**config.mk**
```make
export PLATFORM = ihp-sg13g2
export DESIGN_NAME = dsp_sop2_dot_ctrl_flat
export DESIGN_NICKNAME = d
export VERILOG_FILES = /design/src/rtl/dsp_sop2_dot_ctrl_if.sv /design/src/rtl/dsp_sop2_dot_ctrl.sv /design/src/flat_wrapper.sv
export SDC_FILE = /design/constraint.sdc
export NUM_CORES = 1
export LEC_CHECK = 0
export BUFFER_PORTS_ARGS = -buffer_cell sg13g2_buf_2
export CAP_MARGIN = 40
export CORE_ASPECT_RATIO = 0.8
export CORE_MARGIN = 20
export CORE_UTILIZATION = 41
export CTS_BUF_LIST = sg13g2_buf_2
export DETAILED_ROUTE_END_ITERATION = 10
export GPL_ROUTABILITY_DRIVEN = 0
export PLACE_DENSITY = 0.85
export SYNTH_ARGS = -nofsm -noshare
export SYNTH_HDL_FRONTEND = slang
export SYNTH_SLANG_ARGS = --single-unit
```
**constraint.sdc**
```tcl
create_clock -name clk -period 1 [get_ports clk]
set_clock_uncertainty 0.05 [all_clocks]
set_input_delay 0.1 -clock clk [delete_from_list [all_inputs] [get_ports clk]]
set_output_delay 0.1 -clock clk [all_outputs]
set_load 0.02 [all_outputs]
```
**src/rtl/dsp_sop2_dot_ctrl_if.sv**
```systemverilog
// Handshake and slice-side bundle for the SOP2 dot-product sequencer.
// master = job/operand/result environment, slave = the sequencer.
interface dsp_sop2_dot_ctrl_if #(
    parameter int LEN_W = 8
);
    logic             cmd_valid;
    logic             cmd_ready;
    logic [LEN_W-1:0] cmd_len;
    logic [36:0]      cmd_bias;

    logic             op_valid;
    logic             op_ready;
    logic [17:0]      op_ax;
    logic [17:0]      op_bx;
    logic [18:0]      op_ay;
    logic [18:0]      op_by;

    logic [10:0]      dsp_mode_sigs;
    logic [17:0]      dsp_ax;
    logic [17:0]      dsp_bx;
    logic [18:0]      dsp_ay;
    logic [18:0]      dsp_by;
    logic [36:0]      dsp_chainin;
    logic [36:0]      dsp_resulta;

    logic             res_valid;
    logic             res_ready;
    logic [36:0]      res_data;
    logic             busy;

    modport master (
        output cmd_valid, cmd_len, cmd_bias,
        output op_valid, op_ax, op_bx, op_ay, op_by,
        output dsp_resulta, res_ready,
        input  cmd_ready, op_ready,
        input  dsp_mode_sigs, dsp_ax, dsp_bx, dsp_ay, dsp_by,
        input  dsp_chainin, res_valid, res_data, busy
    );

    modport slave (
        input  cmd_valid, cmd_len, cmd_bias,
        input  op_valid, op_ax, op_bx, op_ay, op_by,
        input  dsp_resulta, res_ready,
        output cmd_ready, op_ready,
        output dsp_mode_sigs, dsp_ax, dsp_bx, dsp_ay, dsp_by,
        output dsp_chainin, res_valid, res_data, busy
    );
endinterface

```
**src/rtl/dsp_sop2_dot_ctrl.sv**
```systemverilog
// Streams operand pairs into one SOP2 slice and closes the
// accumulation loop through chainin; returns the 37-bit sum.
module dsp_sop2_dot_ctrl #(
    parameter int          LEN_W     = 8,
    parameter logic [10:0] MODE_SIGS = 11'd0
) (
    input logic clk,
    input logic reset,
    dsp_sop2_dot_ctrl_if.slave io
);

    typedef enum logic [1:0] {
        IDLE,
        STREAM,
        DRAIN,
        HOLD
    } state_t;

    state_t           state;
    logic [LEN_W-1:0] rem;
    logic [36:0]      bias_q;
    logic             first_q;
    logic             sel_bias_q;
    logic             drain_cnt;
    logic             cmd_ready_q;
    logic             op_ready_q;
    logic             res_valid_q;
    logic             busy_q;
    logic [36:0]      res_data_q;
    logic             beat;

    assign beat = io.op_valid & op_ready_q;

    // Bubbles feed zeros so the slice just re-adds chainin.
    assign io.dsp_ax = beat ? io.op_ax : '0;
    assign io.dsp_bx = beat ? io.op_bx : '0;
    assign io.dsp_ay = beat ? io.op_ay : '0;
    assign io.dsp_by = beat ? io.op_by : '0;

    assign io.dsp_chainin = sel_bias_q ? bias_q : io.dsp_resulta;
    assign io.dsp_mode_sigs = MODE_SIGS;

    assign io.cmd_ready = cmd_ready_q;
    assign io.op_ready  = op_ready_q;
    assign io.res_valid = res_valid_q;
    assign io.res_data  = res_data_q;
    assign io.busy      = busy_q;

    always_ff @(posedge clk or negedge reset) begin
        if (!reset) begin
            state       <= IDLE;
            rem         <= '0;
            bias_q      <= '0;
            first_q     <= 1'b0;
            sel_bias_q  <= 1'b0;
            drain_cnt   <= 1'b0;
            cmd_ready_q <= 1'b1;
            op_ready_q  <= 1'b0;
            res_valid_q <= 1'b0;
            busy_q      <= 1'b0;
            res_data_q  <= '0;
        end else begin
            sel_bias_q <= first_q & beat;
            unique case (state)
                IDLE: begin
                    if (io.cmd_valid) begin
                        bias_q      <= io.cmd_bias;
                        rem         <= io.cmd_len;
                        cmd_ready_q <= 1'b0;
                        busy_q      <= 1'b1;
                        if (io.cmd_len == '0) begin
                            state       <= HOLD;
                            res_data_q  <= io.cmd_bias;
                            res_valid_q <= 1'b1;
                        end else begin
                            state      <= STREAM;
                            first_q    <= 1'b1;
                            op_ready_q <= 1'b1;
                        end
                    end
                end
                STREAM: begin
                    if (beat) begin
                        rem     <= rem - LEN_W'(1);
                        first_q <= 1'b0;
                        if (rem == LEN_W'(1)) begin
                            state      <= DRAIN;
                            op_ready_q <= 1'b0;
                            drain_cnt  <= 1'b0;
                        end
                    end
                end
                // Two cycles for the last beat to reach resulta.
                DRAIN: begin
                    if (drain_cnt) begin
                        res_data_q  <= io.dsp_resulta;
                        res_valid_q <= 1'b1;
                        state       <= HOLD;
                    end else begin
                        drain_cnt <= 1'b1;
                    end
                end
                HOLD: begin
                    if (io.res_ready) begin
                        res_valid_q <= 1'b0;
                        cmd_ready_q <= 1'b1;
                        busy_q      <= 1'b0;
                        state       <= IDLE;
                    end
                end
                default: state <= IDLE;
            endcase
        end
    end

endmodule

```
**src/flat_wrapper.sv**
```systemverilog
// flat-port wrapper written by rule: the top's interface ports become plain ports
module dsp_sop2_dot_ctrl_flat 
#(
    parameter int          LEN_W     = 8,
    parameter logic [10:0] MODE_SIGS = 11'd0
)
  (clk, reset, io_cmd_valid, io_cmd_len, io_cmd_bias, io_op_valid, io_op_ax, io_op_bx, io_op_ay, io_op_by, io_dsp_resulta, io_res_ready, io_cmd_ready, io_op_ready, io_dsp_mode_sigs, io_dsp_ax, io_dsp_bx, io_dsp_ay, io_dsp_by, io_dsp_chainin, io_res_valid, io_res_data, io_busy);
  dsp_sop2_dot_ctrl_if #(.LEN_W(LEN_W)) io_i ();
  input logic clk;
  input logic reset;
  input wire logic [$bits(io_i.cmd_valid)-1:0] io_cmd_valid;
  input wire logic [$bits(io_i.cmd_len)-1:0] io_cmd_len;
  input wire logic [$bits(io_i.cmd_bias)-1:0] io_cmd_bias;
  input wire logic [$bits(io_i.op_valid)-1:0] io_op_valid;
  input wire logic [$bits(io_i.op_ax)-1:0] io_op_ax;
  input wire logic [$bits(io_i.op_bx)-1:0] io_op_bx;
  input wire logic [$bits(io_i.op_ay)-1:0] io_op_ay;
  input wire logic [$bits(io_i.op_by)-1:0] io_op_by;
  input wire logic [$bits(io_i.dsp_resulta)-1:0] io_dsp_resulta;
  input wire logic [$bits(io_i.res_ready)-1:0] io_res_ready;
  output wire logic [$bits(io_i.cmd_ready)-1:0] io_cmd_ready;
  output wire logic [$bits(io_i.op_ready)-1:0] io_op_ready;
  output wire logic [$bits(io_i.dsp_mode_sigs)-1:0] io_dsp_mode_sigs;
  output wire logic [$bits(io_i.dsp_ax)-1:0] io_dsp_ax;
  output wire logic [$bits(io_i.dsp_bx)-1:0] io_dsp_bx;
  output wire logic [$bits(io_i.dsp_ay)-1:0] io_dsp_ay;
  output wire logic [$bits(io_i.dsp_by)-1:0] io_dsp_by;
  output wire logic [$bits(io_i.dsp_chainin)-1:0] io_dsp_chainin;
  output wire logic [$bits(io_i.res_valid)-1:0] io_res_valid;
  output wire logic [$bits(io_i.res_data)-1:0] io_res_data;
  output wire logic [$bits(io_i.busy)-1:0] io_busy;
  assign io_i.cmd_valid = io_cmd_valid;
  assign io_i.cmd_len = io_cmd_len;
  assign io_i.cmd_bias = io_cmd_bias;
  assign io_i.op_valid = io_op_valid;
  assign io_i.op_ax = io_op_ax;
  assign io_i.op_bx = io_op_bx;
  assign io_i.op_ay = io_op_ay;
  assign io_i.op_by = io_op_by;
  assign io_i.dsp_resulta = io_dsp_resulta;
  assign io_i.res_ready = io_res_ready;
  assign io_cmd_ready = io_i.cmd_ready;
  assign io_op_ready = io_i.op_ready;
  assign io_dsp_mode_sigs = io_i.dsp_mode_sigs;
  assign io_dsp_ax = io_i.dsp_ax;
  assign io_dsp_bx = io_i.dsp_bx;
  assign io_dsp_ay = io_i.dsp_ay;
  assign io_dsp_by = io_i.dsp_by;
  assign io_dsp_chainin = io_i.dsp_chainin;
  assign io_res_valid = io_i.res_valid;
  assign io_res_data = io_i.res_data;
  assign io_busy = io_i.busy;
  dsp_sop2_dot_ctrl #(.LEN_W(LEN_W), .MODE_SIGS(MODE_SIGS)) u_core (.clk(clk), .reset(reset), .io(io_i));
endmodule
```
# Word level (Yosys, flattened, before mapping)
# Index checks and enable logic that the tools add are counted.
# word_totals
register_bits,91
input_bits,161
out_inout_bits,163
elab_cells,78
# op_classes
n_addsub,1
n_eq_ne,11
n_mux,37
n_bitwise,2
n_reduce_logical,16
# ops
operator,n
2-to-1 mux 37 bit,4
one-hot mux 37 bit (2 select lines),1
2-to-1 mux 19 bit,2
2-to-1 mux 18 bit,2
2-to-1 mux 8 bit,2
one-hot mux 8 bit (2 select lines),1
AND reduction 5 bit,3
2-to-1 mux 1 bit,12
2-to-1 mux 2 bit,6
one-hot mux 1 bit (2 select lines),5
AND reduction 3 bit,3
"== test 8 x 1 -> 1 bit, second input constant",1
zero test 8 bit,1
"!= test 2 x 1 -> 1 bit, second input constant",4
one-hot mux 2 bit (4 select lines),1
AND reduction 4 bit,2
nonzero test 2 bit,4
"subtractor 8 x 1 -> 8 bit, second input constant",1
"!= test 2 bit, second input constant",3
"== test 2 bit, second input constant",2
one-hot mux 1 bit (3 select lines),1
nonzero test 3 bit,1
bitwise AND 1 bit,2
"== test 2 x 1 -> 1 bit, second input constant",1
other kinds (2),2

# Longest topological paths before layout
# Gate-level depths: netlist (run 1).
# logic_depth
depth_word,4
ltp_mapped,8

# Worst setup path before layout (run 1)
# No wires, ideal clock.
# synth_timing
path_type,register -> register
from,register u_core.state[1]
to,"register u_core.res_data_q[0], in the netlist u_core.io.res_data[0]"
arrival_time_ns,0.874
required_ns,0.828
path_slack_ns,-0.046
path_stages_with_launch,8
synth_period_minus_slack_ns,1.046
path_cell_list,dfrbpq_1 -> buf_2 -> nand2_2 -> o21ai_1 -> buf_4 -> buf_16 -> buf_16 -> mux2_1
# synth_via
elab_chain_cells,3
word_cells_on_any_way,8
# synth_rtl
element,line,rtl
from (decl),dsp_sop2_dot_ctrl.sv:19,state_t state;
from (signal assigned),dsp_sop2_dot_ctrl.sv:51,state <= IDLE;
from (signal assigned),dsp_sop2_dot_ctrl.sv:72,state <= HOLD;
from (signal assigned),dsp_sop2_dot_ctrl.sv:76,state <= STREAM;
== test 2 bit / zero test 2 bit (equally long branches),dsp_sop2_dot_ctrl.sv:64,unique case (state)
"!= test 2 x 1 -> 1 bit (no source line), or another cell as far along",-,
AND reduction 4 bit (no source line),-,
to (signal assigned),dsp_sop2_dot_ctrl.sv:73,res_data_q <= io.cmd_bias;
to (signal assigned),dsp_sop2_dot_ctrl.sv:96,res_data_q <= io.dsp_resulta;
to (decl),dsp_sop2_dot_ctrl.sv:29,logic [36:0] res_data_q;
# Several ways; a longest one is shown, not always the timed one.
# A chain may end at the register's enable or synchronous reset.

# Worst setup path in the final report (run 1)
# layout_timing
from,"register u_core.op_ready_q, in the netlist u_core.io.op_ready"
to,output io_dsp_bx[13]
# layout_via
elab_chain_cells,2
# layout_rtl
element,line,rtl
from (decl),dsp_sop2_dot_ctrl.sv:26,logic op_ready_q;
from (signal assigned),dsp_sop2_dot_ctrl.sv:58,op_ready_q <= 1'b0;
from (signal assigned),dsp_sop2_dot_ctrl.sv:78,op_ready_q <= 1'b1;
from (signal assigned),dsp_sop2_dot_ctrl.sv:88,op_ready_q <= 1'b0;
bitwise AND 1 bit,dsp_sop2_dot_ctrl.sv:32,assign beat = io.op_valid & op_ready_q;
2-to-1 mux 18 bit,dsp_sop2_dot_ctrl.sv:36,assign io.dsp_bx = beat ? io.op_bx : '0;
to (decl),flat_wrapper.sv:25,output wire logic [$bits(io_i.dsp_bx)-1:0] io_dsp_bx;
# Every way passes these cells.

==> impl_metrics.py, run 1 <==
metrics = {
    "die": {
        "io_pins": 324,
        "num_tap_cells": 0,
        "initial_core_util_pct": 42.95,
        "die_y_um": 174.3,
        "die_width_um": 207.9,
        "die-area_um2": 36240,
        "rows": 34,
        "fp.coreArea_um2": 21530,
    },
    "synthesis": {
        "ys_seq_area_share_pct": 48.22,
        "ys_warn_count": 1,
        "yosys_register_bits": 91,
        "syn_area_um2": 9246,
        "avgSynthCellArea_um2": 20.32,
        "synth_ff_type": "dfrbpq_1",
        "syn_inst": 455,
        "ys_types": 28,
    },
    "sta": {
        "worst_slack_ns": -0.3428,
        "setup_viol": 187,
        "hold_slack_ns": 0.04426,
        "timing.fmax_mhz": 744.7,
        "rsz0062_at_grt": "true",
        "fin_tns_setup_ns": -34.22,
        "worstMarginPinSlew_ns": 0.2334,
        "slew_viol_final": 0,
        "slew_headroom_pct": 90.69,
        "fanout_violations": 1,
        "period_needed_ns": 1.343,
        "period_share_pct": 134.3,
        "hold_viol_final": 0,
    },
    "setup_path": {
        "crit_family": "buffers and inverters",
        "worst-path-max-fanout": 8,
        "end_kind": "output port",
        "crit_type": "flop to output port",
        "start_kind": "flop",
        "required_ns": 0.85,
        "cp_slowest_cell": "dfrbpq_2",
        "crit_chain": "and2_2, buf_8, buf_16, buf_16, and2_1, buf_8",
        "cp.buffers_inverters": 4,
        "critPathMaxStageDelay_ns": 0.20,
        "cp.arrival_ns": 1.19,
    },
    "cts": {
        "tritoncts": "built",
        "clk_pin_slew_ns": 0.08,
        "htreeDepth": 4,
        "numCtsBuffers": 17,
        "cts_root_buf": "buf_2",
        "cts_sinks": 91,
        "clockBufferDepth": 2,
        "insertion_delay_ns": 0.35,
    },
    "global_route": {
        "gr-total-overflow": 0,
        "grt_max_degree": 17,
        "grt_pass1_vias": 5801,
        "grt_pass1_wl_um": 48590,
        "antenna_found_initial": 0,
        "grt_usage_pct": 12.46,
    },
    "status": {
        "failed_checks": "fanout limit, setup timing",
        "status": "finished, violations left",
    },
    "cells_and_area": {
        "drive_gt1_share_pct": 46.82,
        "seq_area_um2": 4465,
        "multi_input_area_um2": 4320,
        "final_cells": 976,
        "final_util_pct": 77.80,
        "diodes": 0,
        "finalNetCount": 1124,
        "nFillCells": 708,
        "area_delta_synth_final_pct": 81.16,
    },
    "detailed_routing": {
        "postRouteAntennaNets": 0,
        "vias": 5683,
        "first_pass_iters": 5,
        "wl_metal3_um": 17940,
        "wl_metal2_um": 18120,
        "metal4_length_um": 1874,
        "drc": 0,
        "first_iter_violations": 414,
        "wl_per_cell_um": 38.89,
        "drt-total-wl_um": 37950,
        "avgViaCountPerCell": 5.823,
    },
    "place": {
        "dp.cells": 839,
        "place_ws_ns": -0.2174,
        "port_buffers": 312,
        "dp_hpwl_um": 24020,
    },
    "power_and_ir_drop": {
        "vdd_drop_max_v": 0.007520,
        "pwr_density_cell_nw_per_um2": 642.9,
        "cellLeakagePower_uw": 0.5415,
    },
    "hold_path": {
        "hp-class": "input pin to flop",
    },
    "flow_run": {
        "drv_cap": 0,
    },
}
==> per-stage QoR <==
stage	power, uW	area [um^2]
floorplan	7174	9359
global placement	8305	12860
detailed placement	8365	12870
CTS	10360	16040
global route	11110	16750
finish	10770	16750
==> final timing paths <==
| kind | from | to | slack (ns) | depth (start not counted) |
|---|---|---|---|---|
| setup reg to reg | u_core.state[1]$_DFFE_PN0P_ | u_core.io.res_data[13]$_DFFE_PN0P_ | -0.19 | 6 |
| setup / recovery | u_core.io.op_ready$_DFFE_PN0P_ | io_dsp_bx[13] | -0.34 | 6 |
| hold reg to reg | u_core.first_q$_DFFE_PN0P_ | u_core.sel_bias_q$_DFF_PN0_ | 0.24 | 1 |
| hold / removal | io_cmd_len[2] | u_core.rem[2]$_DFFE_PN0P_ | 0.04 | 5 |
| min in group asynchronous | reset | u_core.bias_q[18]$_DFFE_PN0P_ | 0.33 | 2 |
| max in group asynchronous | reset | u_core.bias_q[16]$_DFFE_PN0P_ | 0.23 | 4 |
==> logic make-up after synthesis <==
group,Yosys count,synth area share (%)
muxes,149,29.24
and+or+nand+nor,122,12.05
DFF,91,48.22
buffers and inverters,51,6.005
AOI/OAI and AO/OA,41,4.414
other,1,0.07849
==> cell usage after synthesis (2+ instances only) <==
master	count	area share, %
buf_1	28	2.2
nor2_1	11	0.86
a21o_1	8	1.1
and2_1	80	7.8
nand2b_1	2	0.20
a21oi_1	11	1.1
nand4_1	2	0.24
nand2_1	11	0.86
nor2b_1	2	0.20
nor4_1	2	0.24
mux2_1	149	29
nand3_1	3	0.29
nor3_1	3	0.29
dfrbpq_1	91	48
o21ai_1	18	1.8
buf_2	4	0.39
a22oi_1	4	0.47
nor4_2	2	0.47
inv_1	6	0.35
buf_4	8	1.3
buf_16	3	1.5
==> placed cells by master (no fill, tap or decap), drive strengths merged <==
| cell | count |
|---|---|
| nand3 | 3 |
| inv | 12 |
| or3 | 1 |
| or4 | 1 |
| dlygate4sd3 | 81 |
| mux2 | 149 |
| nand4 | 2 |
| nor4 | 4 |
| buf | 469 |
| nor2 | 11 |
| a22oi | 4 |
| a21oi | 11 |
| o21ai | 18 |
| nand2 | 12 |
| nand2b | 2 |
| a21o | 8 |
| tielo | 11 |
| nor2b | 3 |
| and2 | 80 |
| nor3 | 3 |
| dfrbpq | 91 |
==> registers in the layout (all words and copies together), names as in the netlist, 2 cells and up <==
register            cells
u_core.state            2
u_core.bias_q          37
u_core.rem              8
u_core.io.res_data     37
==> worst reg2reg max path: stages, from the launching register on <==
cell      delay (ns)
dfrbpq_2        0.24
nor2b_2         0.06
nand4_1         0.15
o21ai_1         0.16
buf_8           0.16
buf_16          0.09
mux2_1          0.16
==> repair_timing <==
action,in CTS,in global routing
setup endpoints to repair,197,200
resized for setup,130,73
setup buffers,20,6
hold buffers,76,5
pin swaps,58,14
endpoints found under the hold margin,84,5
==> cell type report <==
| cell class | count | share of cell area (%) |
|---|---|---|
| Sequential cell | 91 | 26.66 |
| Clock buffer | 27 | 1.462 |
| Tie cell | 11 | 0.4766 |
| Multi-Input combinational cell | 312 | 25.79 |
| Timing Repair Buffer | 523 | 45.19 |
| Clock inverter | 5 | 0.1625 |
| Inverter | 7 | 0.2600 |
==> power by group <==
part	internal (uW)	switching, uW
Combinational	1870	1510
Sequential	5700	276
Clock	537	873
Total	8110	2660
==> layer usage <==
layer | track usage (%) | share of wire [%] | vias up
Metal1 | - | - | 2653
Metal2 | 27.40 | 48 | 2744
Metal3 | 21.58 | 47 | 280
Metal5 | 0 | 0.045 | -
Metal4 | 1.488 | 4.9 | 6
(Power assumes the default switching activity.)
==> run 2: changes to the inputs <==
SETUP_SLACK_MARGIN = 0.1   (was not set)
==> impl_metrics.py, run 2 (synthesis results as in run 1) <==
metrics = {
    "power_and_ir_drop": {
        "cellLeakagePower_uw": 0.5545,
        "pwr_density_cell_nw_per_um2": 657.3,
        "vdd_drop_max_v": 0.01679,
        "power.total_uw": 10800,
    },
    "detailed_routing": {
        "metal4_length_um": 1871,
        "wl_metal2_um": 17880,
        "drc": 0,
        "postRouteAntennaNets": 0,
        "wl_metal3_um": 17110,
        "top_layer": "Metal5",
        "vias": 5533,
        "avgViaCountPerCell": 5.824,
        "drt-total-wl_um": 36870,
        "first_pass_iters": 4,
        "wl_per_cell_um": 38.81,
        "first_iter_violations": 391,
    },
    "die": {
        "die-area_um2": 36240,
        "fp.coreArea_um2": 21530,
        "die_width_um": 207.9,
        "num_tap_cells": 0,
        "die_y_um": 174.3,
        "initial_core_util_pct": 42.95,
        "rows": 34,
        "io_pins": 324,
    },
    "global_route": {
        "grt_pass1_wl_um": 48540,
        "antenna_found_initial": 0,
        "gr-total-overflow": 0,
        "grt_pass1_vias": 5722,
        "grt_max_degree": 17,
        "grt_usage_pct": 12.35,
    },
    "place": {
        "port_buffers": 312,
        "place_ws_ns": -0.2840,
        "dp.cells": 830,
        "dp_hpwl_um": 23820,
    },
    "setup_path": {
        "crit_chain": "and2_2, buf_8, buf_8, and2_2, buf_8",
        "r2r_slack_ns": -0.17,
        "cp.arrival_ns": 1.11,
        "r2r_start": "u_core.state[0]$_DFFE_PN0P_",
        "required_ns": 0.85,
        "r2r-end": "u_core.io.res_data[33]$_DFFE_PN0P_",
        "cp_slowest_cell": "dfrbpq_2",
        "end_kind": "output port",
        "r2r.worst_path.cells": 7,
        "crit_top_cell": "buf_8",
        "start_kind": "flop",
        "crit_type": "flop to output port",
        "critPathMaxStageDelay_ns": 0.21,
        "cp.buffers_inverters": 3,
        "worst-path-max-fanout": 5,
        "crit_family": "buffers and inverters",
    },
    "cts": {
        "insertion_delay_ns": 0.34,
        "cts_root_buf": "buf_2",
        "clk_pin_slew_ns": 0.09,
        "clockBufferDepth": 2,
        "htreeDepth": 4,
        "numCtsBuffers": 17,
        "tritoncts": "built",
        "cts_sinks": 91,
    },
    "sta": {
        "setup_viol": 198,
        "period_needed_ns": 1.264,
        "worst_slack_ns": -0.2641,
        "slew_headroom_pct": 92.01,
        "hold_slack_ns": 0.02643,
        "slew_viol_final": 0,
        "period_share_pct": 126.4,
        "rsz0062_at_grt": "true",
        "timing.fmax_mhz": 791.1,
        "hold_viol_final": 0,
        "fanout_violations": 1,
        "worstMarginPinSlew_ns": 0.2003,
    },
    "hold_path": {
        "min-delay-start": "io_dsp_resulta[33]",
        "min_path_cells": 3,
        "hp-class": "input pin to flop",
        "worstHoldEndpoint": "u_core.io.res_data[33]$_DFFE_PN0P_",
    },
    "status": {
        "status": "finished, violations left",
        "failed_checks": "fanout limit, setup timing",
    },
    "cells_and_area": {
        "final_common_cell": "buf_2",
        "drive_gt1_share_pct": 49.26,
        "area_delta_synth_final_pct": 77.77,
        "finalNetCount": 1098,
        "final_cells": 950,
        "diodes": 0,
        "final_util_pct": 76.34,
        "final_cell_mix": "266 x buf_2, 149 x mux2_1, 127 x buf_8, 85 x dfrbpq_1, 75 x dlygate4sd3_1",
    },
    "flow_run": {
        "drv_cap": 0,
    },
}
[run 2: cell types whose count changed in the layout (fill, tap and decap cells not counted), moves of 5 or more]
cell / previous run / this run
and2_2: 28 / 46
buf_1: 57 / 41
buf_16: 16 / 11
buf_8: 119 / 127
dlygate4sd3_1: 81 / 75
and2_1: 52 / 34
buf_2: 271 / 266
[run 2: worst max path at each step]
stage                     slack, ns  depth (start not counted)                                 end                           start
after global placement        -0.27                          7   u_core.io.res_data[2]$_DFFE_PN0P_                   io_cmd_len[2]
final                         -0.26                          5                       io_dsp_bx[10]  u_core.io.op_ready$_DFFE_PN0P_
after global routing          -0.36                          5                        io_dsp_ay[7]  u_core.io.op_ready$_DFFE_PN0P_
after CTS                     -0.25                          5                        io_dsp_ax[0]  u_core.io.op_ready$_DFFE_PN0P_
after detailed placement      -0.28                          7  u_core.io.res_data[16]$_DFFE_PN0P_                   io_cmd_len[2]
after floorplan               -0.04                          7   u_core.io.res_data[0]$_DFFE_PN0P_                   io_cmd_len[2]
[run 2: cell type report]
class | count | area [um^2]
Sequential cell | 91 | 4469
Multi-Input combinational cell | 312 | 4320
Fill cell | 740 | 5093
Inverter | 7 | 52.62
Timing Repair Buffer | 497 | 7243
Clock inverter | 5 | 27.22
Tie cell | 11 | 79.83
Clock buffer | 27 | 244.9
[run 2: what timing repair did]
| action | in CTS | in global routing |
|---|---|---|
| resized for setup | 151 | 51 |
| pin swaps | 69 | 4 |
| hold buffers | 58 | 17 |
| setup endpoints to repair | 199 | 206 |
| endpoints found under the hold margin | 68 | 17 |
| setup buffers | 10 | 3 |
[run 2: routing by layer]
layer   track usage [%]  vias up
Metal1                -     2604
Metal2            27.78     2666
Metal3            21.05      261
Metal4            1.307        2
Metal5                0        -
[run 2: power breakdown]
part / switching (uW) / internal (uW)
Clock: 849 / 536
Sequential: 294 / 5710
Combinational: 1460 / 1960
Total: 2600 / 8200
[run 2: through the flow]
stage               area (um^2)  TNS, ns
floorplan                  9566  -0.7752
global placement          12850   -13.12
detailed placement        12850   -14.33
CTS                       15770   -34.65
global route              16440   -49.17
finish                    16440   -34.32
[run 2: worst min-delay path, stage by stage]
cell and delay, ns:
buf_2 0.06, mux2_1 0.10, mux2_1 0.10
